$ cat src/rtl/approx_adder_pipe.sv
// Two-stage lower-part-OR approximate adder. The exact sum and the absolute error
// travel with each result, and saturating running accuracy statistics are kept.
module approx_adder_pipe #(
    parameter int unsigned WIDTH       = 8,
    parameter int unsigned APPROX_BITS = 4,
    parameter int unsigned CNT_W       = 16,
    parameter int unsigned ACC_W       = 24
) (
    input  logic             clk,
    input  logic             rst,
    input  logic             in_valid,
    output logic             in_ready,
    input  logic [WIDTH-1:0] a,
    input  logic [WIDTH-1:0] b,
    input  logic             mode_exact,
    output logic             out_valid,
    input  logic             out_ready,
    output logic [WIDTH:0]   sum,
    output logic [WIDTH:0]   sum_exact,
    output logic [WIDTH:0]   abs_err,
    input  logic             stat_clr,
    output logic [CNT_W-1:0] sample_cnt,
    output logic [CNT_W-1:0] err_cnt,
    output logic [WIDTH:0]   max_err,
    output logic [ACC_W-1:0] err_acc
);

    localparam int unsigned K = APPROX_BITS;

    logic             s1_valid_q;
    logic [WIDTH-1:0] a_q;
    logic [WIDTH-1:0] b_q;
    logic             mode_q;

    logic             s2_valid_q;
    logic [WIDTH:0]   sum_q;
    logic [WIDTH:0]   sum_exact_q;
    logic [WIDTH:0]   abs_err_q;

    logic             s2_adv;
    logic             in_fire;
    logic             out_fire;

    logic [WIDTH:0]   exact_c;
    logic [WIDTH:0]   approx_c;
    logic [WIDTH:0]   sel_c;
    logic [WIDTH:0]   err_c;

    logic [CNT_W-1:0] sample_cnt_q, sample_cnt_d;
    logic [CNT_W-1:0] err_cnt_q, err_cnt_d;
    logic [WIDTH:0]   max_err_q, max_err_d;
    logic [ACC_W-1:0] err_acc_q, err_acc_d;
    logic [ACC_W:0]   acc_sum;

    // in_ready is held low during reset so nothing is accepted in that cycle.
    assign s2_adv   = !s2_valid_q || out_ready;
    assign in_ready = !rst && (!s1_valid_q || s2_adv);
    assign in_fire  = in_valid && in_ready;
    assign out_fire = s2_valid_q && out_ready;

    assign exact_c = {1'b0, a_q} + {1'b0, b_q};

    if (K == 0) begin : g_exact_only
        assign approx_c = exact_c;
    end else begin : g_approx
        logic [K-1:0]     lo;
        logic             cin;
        logic [WIDTH-K:0] hi;

        assign lo       = a_q[K-1:0] | b_q[K-1:0];
        assign cin      = a_q[K-1] & b_q[K-1];
        assign hi       = {1'b0, a_q[WIDTH-1:K]} + {1'b0, b_q[WIDTH-1:K]} +
                          {{(WIDTH-K){1'b0}}, cin};
        assign approx_c = {hi, lo};
    end

    // Approximation can land above or below the exact sum.
    assign sel_c = mode_q ? exact_c : approx_c;
    assign err_c = (sel_c > exact_c) ? (sel_c - exact_c) : (exact_c - sel_c);

    always_ff @(posedge clk) begin
        if (rst) begin
            s1_valid_q  <= 1'b0;
            a_q         <= '0;
            b_q         <= '0;
            mode_q      <= 1'b0;
            s2_valid_q  <= 1'b0;
            sum_q       <= '0;
            sum_exact_q <= '0;
            abs_err_q   <= '0;
        end else begin
            if (in_fire) begin
                s1_valid_q <= 1'b1;
                a_q        <= a;
                b_q        <= b;
                mode_q     <= mode_exact;
            end else if (s1_valid_q && s2_adv) begin
                s1_valid_q <= 1'b0;
            end
            if (s2_adv) begin
                s2_valid_q <= s1_valid_q;
                if (s1_valid_q) begin
                    sum_q       <= sel_c;
                    sum_exact_q <= exact_c;
                    abs_err_q   <= err_c;
                end
            end
        end
    end

    assign acc_sum = {1'b0, err_acc_q} + (ACC_W + 1)'(abs_err_q);

    // Clear takes priority over a coincident output transfer.
    always_comb begin
        sample_cnt_d = sample_cnt_q;
        err_cnt_d    = err_cnt_q;
        max_err_d    = max_err_q;
        err_acc_d    = err_acc_q;
        if (stat_clr) begin
            sample_cnt_d = '0;
            err_cnt_d    = '0;
            max_err_d    = '0;
            err_acc_d    = '0;
        end else if (out_fire) begin
            if (!(&sample_cnt_q)) begin
                sample_cnt_d = sample_cnt_q + CNT_W'(1);
            end
            if ((abs_err_q != '0) && !(&err_cnt_q)) begin
                err_cnt_d = err_cnt_q + CNT_W'(1);
            end
            if (abs_err_q > max_err_q) begin
                max_err_d = abs_err_q;
            end
            err_acc_d = acc_sum[ACC_W] ? '1 : acc_sum[ACC_W-1:0];
        end
    end

    always_ff @(posedge clk) begin
        if (rst) begin
            sample_cnt_q <= '0;
            err_cnt_q    <= '0;
            max_err_q    <= '0;
            err_acc_q    <= '0;
        end else begin
            sample_cnt_q <= sample_cnt_d;
            err_cnt_q    <= err_cnt_d;
            max_err_q    <= max_err_d;
            err_acc_q    <= err_acc_d;
        end
    end

    assign out_valid  = s2_valid_q;
    assign sum        = sum_q;
    assign sum_exact  = sum_exact_q;
    assign abs_err    = abs_err_q;
    assign sample_cnt = sample_cnt_q;
    assign err_cnt    = err_cnt_q;
    assign max_err    = max_err_q;
    assign err_acc    = err_acc_q;

endmodule

$ cat config.mk
export PLATFORM = ihp-sg13g2
export DESIGN_NAME = approx_adder_pipe
export DESIGN_NICKNAME = d
export VERILOG_FILES = /design/src/rtl/approx_adder_pipe.sv
export SDC_FILE = /design/constraint.sdc
export NUM_CORES = 1
export LEC_CHECK = 0
export ABC_AREA = 1
export ABC_CLOCK_PERIOD_IN_PS = 1900
export BUFFER_PORTS_ARGS = -buffer_cell sg13g2_buf_4
export CAP_MARGIN = 20
export CORE_ASPECT_RATIO = 0.75
export CORE_MARGIN = 20
export CORE_UTILIZATION = 45
export DETAILED_ROUTE_END_ITERATION = 7
export PLACE_DENSITY = 0.73
export REMOVE_ABC_BUFFERS = 1
export SYNTH_ARGS = -nofsm -noshare
export SYNTH_HDL_FRONTEND = slang
export SYNTH_SLANG_ARGS = --single-unit
$ cat constraint.sdc
create_clock -name clk -period 1.9 [get_ports clk]
set_input_delay 0.38 -clock clk [delete_from_list [all_inputs] [get_ports clk]]
set_output_delay 0.38 -clock clk [all_outputs]
set_load 0.01 [all_outputs]
[After elaboration in Yosys (flattened, before gate mapping)]
Index checks and enable logic that the tools add are counted.
Storage, ports and cells
  output and inout bits: 94
  input port bits: 22
  register bits after elaboration: 111
Operators by class
  reductions and logical operators: 20
  add/subtract/negate cells: 8
  mux-type cells: 5
  bitwise operators: 3
  $lt $le $gt $ge: 2
Operator list (number)
  $add A16 B1 Y16 const B: 2
  $reduce_and A16 Y1: 2
  $add A24 B9 Y25: 1
  $mux W24: 1
  $gt A9 B9 Y1: 2
  $mux W9: 2
  $sub A9 B9 Y9: 2
  $add A8 B8 Y9: 1
  $reduce_bool A9 Y1: 1
  $reduce_and A2 Y1: 4
  $add A4 B4 Y5: 1
  $add A5 B1 Y5: 1
  $logic_and A1 B1 Y1: 5
  $logic_not A1 Y1: 4
  $or A4 B4 Y4: 1
  $logic_or A1 B1 Y1: 2
  $mux W1: 2
  $reduce_bool A2 Y1: 1
  $reduce_or A2 Y1: 1
  $and A1 B1 Y1: 1
  $not A1 Y1: 1

[Longest topological paths before layout]
Gate-level depths: netlist of run 1.
  word-level depth: 6
  mapped depth: 16
  gate-level depth less buffers: 14

[Worst setup path before layout of run 1]
Ideal clock, no wire load.
  kind: register -> register
  from: register abs_err_q[1], in the netlist abs_err[1]
  to: register err_acc_q[19], in the netlist err_acc[19]
  period minus slack after synthesis: 1408 ps
  buffers on the path: 2
  slack: 492 ps
  required time: 1782 ps
  data arrival time: 1290 ps
  cell stages (with the launch flop): 17
  cell sequence: dfrbpq_1 > buf_8 > nor2_2 > o21ai_1 > nand2_2 > nand2_2 > nand2_2 > nand2_2 > nand3_1 > nor3_2 > nand2_2 > inv_4 > nand2_2 > buf_8 > nand2_2 > nor2b_1 > nor2b_2
Between the ends
  word-level cells in the longest chain between the ends: 2
Ends and longest elaborated chain
  from (decl): line 38  | logic [WIDTH:0] abs_err_q;
  from (signal assigned): line 105  | abs_err_q <= err_c;
  $add A24 B9 Y25: line 111  | assign acc_sum = {1'b0, err_acc_q} + (ACC_W + 1)'(abs_err_q);
  $mux W24: line 134  | err_acc_d = acc_sum[ACC_W] ? '1 : acc_sum[ACC_W-1:0];
  to (signal assigned): line 148  | err_acc_q <= err_acc_d;
  to (decl): line 52  | logic [ACC_W-1:0] err_acc_q, err_acc_d;
No other way between the ends.
A chain may end at the register's enable or synchronous reset.

[Worst setup path in the final report of run 1]
  from: register abs_err_q[1], in the netlist abs_err[1]
  to: register err_acc_q[8], in the netlist err_acc[8]
The elaborated chain is that of the path after synthesis.

==> metrics.yaml, run 1 <==
cts:
  h-tree-depth: 4
  root_buffer: "buf_8"
  ctsResizeCount: 0
  postCtsSetupBuffers: 0
  clock_sinks: 101
  postCtsHoldBufs: 0
  clk_pin_slew_ns: 0.03
  clock_tree.buffer_depth: 2
  cts_tree: "built"
  cts_made_buffers: 17
  insertion_delay_ns: 0.30
timing:
  finalCritPeriodShare_pct: 90.3
  tightest_slew_ns: 0.297
  timing.final.max_slew_violations: 0
  worst_clock_skew_ns: 0.00772
  finalSetupTns_ns: 0
  min_period_ns: 1.72
  max_freq_mhz: 583
  max_slew_margin_pct: 88.2
  final-hold-violation-count: 0
  rsz0062_at_grt: "no"
  setup_viol: 0
  drv_fanout: 1
floorplanning:
  initial_utilization_pct: 46.1
  dieArea_sq_um: 35200
  core_sq_um: 21200
  taps: 0
  io_pins: 116
  die_x_um: 210
  rows: 33
  fp.dieH_um: 168
synth:
  synthXorXnorAreaFrac_pct: 4.16
  syn_avg_cell_area_sq_um: 14.7
  synth_area_sq_um: 9770
  synth_compound_area_share_pct: 12.9
  ys_seq_elements: 101
  ys_seq_area_share_pct: 50.6
  synth.distinct_cells: 33
  yosysWarnings: 1
  yosys.area_share.simple_pct: 24.6
  synthMuxAreaShare_pct: 0
  synthesis.instances: 664
  synth_comb_area_leader: "simple AND/OR/NAND/NOR gates"
routing:
  dr_wl_metal4_um: 362
  vias_per_cell: 5.26
  drt-pass1-iter-count: 4
  via_count: 4787
  drt_wl_total_um: 20100
  metal3_length_um: 8700
  drtIter0Drc: 181
  drtAntennaViolNets: 0
  wl_per_cell_um: 22.1
  drc: 0
  metal2Wirelength_um: 11000
cells_and_area:
  fin_util_pct: 60.8
  diodes: 0
  layout-drive-gt1-share_pct: 17.1
  area_growth_pct: 31.9
  fin_nets: 923
place:
  dpl.hpwl_um: 16300
  gp_congestion: 0.503
  port_buffers: 105
pwr:
  power_density_nw_per_um2: 400
  peakVddDrop_mv: 9.52
  power_leakage_nw: 597
  p_total_mw: 5.16
worst_setup_path:
  startpoint: "abs_err[1]$_SDFFE_PP0P_"
  cp_common_cell: "nand2_2"
  arrival_ns: 1.88
  max_stage_delay_ns: 0.29
  timing.rr.start: "abs_err[1]$_SDFFE_PP0P_"
  cp-start-kind: "register"
  required_ns: 2.06
  crit_slowest_cell: "dfrbpq_1"
  cp_max_fo: 8
  endpoint_kind: "register"
  crit_chain: "nor2_2 -> o21ai_1 -> nand2_2 -> nand2_2 -> nand2_2 -> nand2_2 -> nand3_1 -> nor3_2 -> nand2_2 -> inv_4 -> nand2_2 -> buf_1 -> a21oi_1"
  critPathKind: "register to register"
outcome:
  status: "finished with violations"
  violations: "max-fanout violations"
grt:
  track_usage_pct: 7.77
  grt_pass1_wl_um: 32200
  grt_antenna_before_repair: 0
  grt_max_degree: 17
  first_global_vias: 4958
  grt_overflow: 0
job:
  drv_cap: 0
hold_path:
  min-delay-start: "a[7]"
  hp-class: "input pin to register"
[final timing paths]
kind                                  end  slack (ns)  cells after the start
hold reg to reg       b_q[7]$_SDFFE_PP0P_        0.31                      2
setup reg to reg  err_acc[8]$_SDFFE_PP0P_        0.18                     13
hold / removal        a_q[7]$_SDFFE_PP0P_        0.26                      3
setup / recovery  err_acc[8]$_SDFFE_PP0P_        0.18                     13
[cells in the mapped netlist]
| cell | instances | area share (%) |
|---|---|---|
| and2_1 | 7 | 0.65 |
| o21ai_1 | 63 | 5.8 |
| nand2_1 | 80 | 5.9 |
| inv_2 | 3 | 0.22 |
| tiehi | 1 | 0.074 |
| nand2b_2 | 1 | 0.15 |
| xnor2_1 | 19 | 2.8 |
| nor2_2 | 6 | 0.67 |
| nor4_2 | 1 | 0.22 |
| nand2_2 | 14 | 1.6 |
| nor3_2 | 2 | 0.33 |
| a21oi_1 | 68 | 6.3 |
| a22oi_1 | 2 | 0.22 |
| nor2b_1 | 16 | 1.5 |
| inv_4 | 1 | 0.11 |
| and3_1 | 4 | 0.52 |
| buf_8 | 2 | 0.48 |
| nor2b_2 | 3 | 0.39 |
| nand4_1 | 8 | 0.89 |
| dfrbpq_1 | 101 | 51 |
| nand3_1 | 27 | 2.5 |
| a21oi_2 | 1 | 0.15 |
| nor3_1 | 36 | 3.3 |
| nor2_1 | 62 | 4.6 |
| a21o_1 | 3 | 0.39 |
| nor4_1 | 3 | 0.33 |
| tielo | 1 | 0.074 |
| nand3b_1 | 2 | 0.26 |
| inv_1 | 78 | 4.3 |
| buf_1 | 31 | 2.3 |
| xor2_1 | 9 | 1.3 |
| nand2b_1 | 8 | 0.74 |
| buf_2 | 1 | 0.093 |
[placed cells by master, fill, tap and decap left out, types with 3 or more instances in the layout]
cell	instances
tiehi	101
nand2_1	80
nand3_1	27
inv_2	3
nor3_1	36
o21ai_1	63
nand2b_1	8
and2_1	7
inv_1	89
tielo	10
a21o_1	3
and3_1	4
dfrbpq_1	101
buf_16	16
nor2_1	62
xor2_1	9
xnor2_1	19
buf_4	105
nor2_2	6
nand2_2	14
nor2b_1	16
nand4_1	8
buf_1	36
nor2b_2	3
nor4_1	3
a21oi_1	68
[layer usage]
metal / up-vias / share of wire, % / track usage, %
Metal1: 2601 / - / -
Metal2: 2112 / 55 / 19.4
Metal4: 2 / 1.8 / 0.0126
Metal3: 72 / 43 / 12.5
Metal5: - / 0.095 / 0
[kinds of logic (layout without fill, tap and decap cells)]
kind of cell,Yosys count,in the layout
buf+inv,116,253
compound gates,137,137
flops,101,101
simple gates,280,280
other cells,2,111
xor+xnor,28,28
[stage by stage]
step | setup WS, ns | cell area (sq um) | std cells | hold slack (ns)
final | 0.185 | 12900 | 910 | 0.256
after global routing | 0.0000533 | 12900 | 910 | 0.226
after CTS | 0.162 | 12900 | 910 | 0.236
after detailed placement | 0.199 | 12100 | 882 | 0.300
after global placement | 0.279 | 12100 | 882 | 0.292
after floorplan | 0.108 | 10300 | 739 | 0.280
[report_power, final]
group	internal [mW]	switching [mW]	total, mW
Combinational	0.109	0.168	0.277
Sequential	2.94	0.0258	2.96
Clock	1.28	0.639	1.92
Total	4.32	0.833	5.16
[critical path: cells and delay by family, from the launching register on]
family / cells / cell delay (ns)
compound gates: 2 / 0.27
buf+inv: 2 / 0.21
flops: 1 / 0.29
simple gates: 9 / 0.82
[sequential cells by signal, indices dropped and copies added, names as in the netlist]
register / flops
s1_valid_q: 1
max_err: 4
sample_cnt: 16
b_q: 8
sum_exact: 9
err_cnt: 16
err_acc: 24
sum: 9
abs_err: 4
a_q: 8
out_valid: 1
mode_q: 1
[final cells by class]
class,count,area [sq um]
Clock buffer,17,749
Clock inverter,11,59.9
Fill cell,1118,8300
Inverter,82,457
Multi-Input combinational cell,445,4070
Sequential cell,101,4950
Tie cell,111,806
Timing Repair Buffer,143,1800
Note: power is estimated with default switching activity, not from simulation.
==> run 2: changes to the inputs <==
PLACE_DENSITY = 0.68   (was 0.73)
==> metrics.yaml, run 2 (synthesized netlist as in run 1, its figures left out) <==
outcome:
  status: "finished with violations"
  violations: "max-fanout violations"
timing:
  finalSetupTns_ns: 0
  min_period_ns: 1.69
  rsz0062_at_grt: "no"
  timing.final.max_slew_violations: 0
  final-hold-violation-count: 0
  tightest_slew_ns: 0.294
  drv_fanout: 1
  max_freq_mhz: 592
  worst_clock_skew_ns: 0.00449
  max_slew_margin_pct: 88.3
  finalCritPeriodShare_pct: 89.0
  setup_viol: 0
routing:
  wl_per_cell_um: 22.1
  via_count: 4766
  drtIter0Drc: 221
  drc: 0
  drt_wl_total_um: 20000
  vias_per_cell: 5.27
  drt-pass1-iter-count: 4
  drtAntennaViolNets: 0
floorplanning:
  taps: 0
  fp.dieH_um: 168
  rows: 33
  dieArea_sq_um: 35200
  die_x_um: 210
  core_sq_um: 21200
  initial_utilization_pct: 46.1
  io_pins: 116
worst_setup_path:
  cp_common_cell: "nand2_2"
  r2r_cells: 13
  startpoint: "abs_err[1]$_SDFFE_PP0P_"
  max_stage_delay_ns: 0.26
  cp.depth: 13
  endpoint_kind: "register"
  crit_slowest_cell: "dfrbpq_1"
  cp_max_fo: 8
  required_ns: 2.06
  r2r_end: "err_acc[8]$_SDFFE_PP0P_"
  cp-start-kind: "register"
  cp_num_buf_inv: 2
  crit_chain: "nor2_2 -> o21ai_1 -> nand2_2 -> nand2_2 -> nand2_2 -> nand2_2 -> nand3_1 -> nor3_2 -> nand2_2 -> inv_4 -> nand2_2 -> buf_1 -> a21oi_1"
  timing.rr.start: "abs_err[1]$_SDFFE_PP0P_"
  critPathKind: "register to register"
  arrival_ns: 1.85
  ff2ff_setup_slack_ns: 0.21
  critical-path-top-delay-family: "simple AND/OR/NAND/NOR gates"
  cp-endpoint: "err_acc[8]$_SDFFE_PP0P_"
cts:
  clock_tree.buffer_depth: 2
  postCtsSetupBuffers: 0
  h-tree-depth: 4
  cts_made_buffers: 17
  ctsResizeCount: 0
  cts_tree: "built"
  clock_sinks: 101
  root_buffer: "buf_8"
  insertion_delay_ns: 0.30
  postCtsHoldBufs: 0
  clk_pin_slew_ns: 0.03
grt:
  busiest_layer: "Metal2"
  grt_pass1_wl_um: 32200
  track_usage_pct: 7.77
  metal3_usage_pct: 11.9
  first_global_vias: 4907
  grt_util_metal2_pct: 20.1
  grt_max_degree: 17
  grt_antenna_before_repair: 0
  grt_overflow: 0
  metal4_usage_pct: 0
job:
  drv_cap: 0
cells_and_area:
  fillers: 1127
  largest_reg_flops: 24
  diodes: 0
  mostFrequentLayoutCells: "buf_4, dfrbpq_1, tiehi"
  layout-drive-gt1-share_pct: 17.3
  area_growth_pct: 31.5
  layout.cells.non_filler: 904
  fin_nets: 917
  final_common_cell: "buf_4"
hold_path:
  hp-class: "input pin to register"
  min_path_cells: 3
pwr:
  swShare_pct: 16.3
  clkPwrFrac_pct: 37.3
  combPwrFrac_pct: 5.3
  pwr-share-seq_pct: 57.4
  internal_power_mw: 4.32
  power_density_nw_per_um2: 402
  power_leakage_nw: 597
  peakVddDrop_mv: 6.82
  p_sw_mw: 0.839
place:
  port_buffers: 105
  dp_cells: 876
  dpl.hpwl_um: 16100
  gp_congestion: 0.518
[run 2: worst min path at each step]
stage	start	endpoint	slack, ns
floorplan	a_q[5]$_SDFFE_PP0P_	a_q[5]$_SDFFE_PP0P_	0.28
global placement	a_q[5]$_SDFFE_PP0P_	a_q[5]$_SDFFE_PP0P_	0.29
detailed placement	a_q[5]$_SDFFE_PP0P_	a_q[5]$_SDFFE_PP0P_	0.30
CTS	a[2]	a_q[2]$_SDFFE_PP0P_	0.23
global route	b[6]	b_q[6]$_SDFFE_PP0P_	0.24
finish	a[2]	a_q[2]$_SDFFE_PP0P_	0.26
[run 2: layout make-up]
class	instances	area, sq um	area share (%)
clock inverters	11	59.9	0.466
repair buffers	137	1760	13.7
tie cells	111	806	6.27
clock buffers	17	749	5.83
multi-input cells	445	4070	31.7
inverters	82	457	3.56
flip-flops and latches	101	4950	38.5
[run 2: through the flow]
stage          area, sq um  utilization (%)  worst slack [ns]  hold slack [ns]  power [mW]
4_1_cts              12900             60.6             0.226            0.231        5.19
5_1_grt              12900             60.6            0.0554            0.243        5.31
2_1_floorplan        10300                -             0.108            0.280        3.15
3_3_place_gp         12000             56.8             0.334            0.291        3.25
3_5_place_dp         12000             56.8             0.243            0.296        3.26
6_report             12900             60.6             0.210            0.255        5.16
[run 2: power by group through the flow]
| stage | logic [mW] | registers [mW] | clock network [mW] |
|---|---|---|---|
| floorplan | 0.158 | 2.99 | 0 |
| global placement | 0.263 | 2.99 | 0 |
| detailed placement | 0.269 | 2.99 | 0 |
| CTS | 0.271 | 2.96 | 1.95 |
| global route | 0.309 | 2.97 | 2.03 |
| finish | 0.274 | 2.96 | 1.92 |
[run 2: worst register-to-register path: cells and delay by family, from the launching register on]
family / cells / stage delay [ns]
compound gates: 2 / 0.27
buf+inv: 2 / 0.21
flops: 1 / 0.26
simple gates: 9 / 0.82
[run 2: per-layer routing]
layer   vias to the layer above  routed length (um)
Metal3                       76                8580
Metal2                     2102               11100
Metal5                        -                   0
Metal1                     2588                   -
Metal4                        0                 343
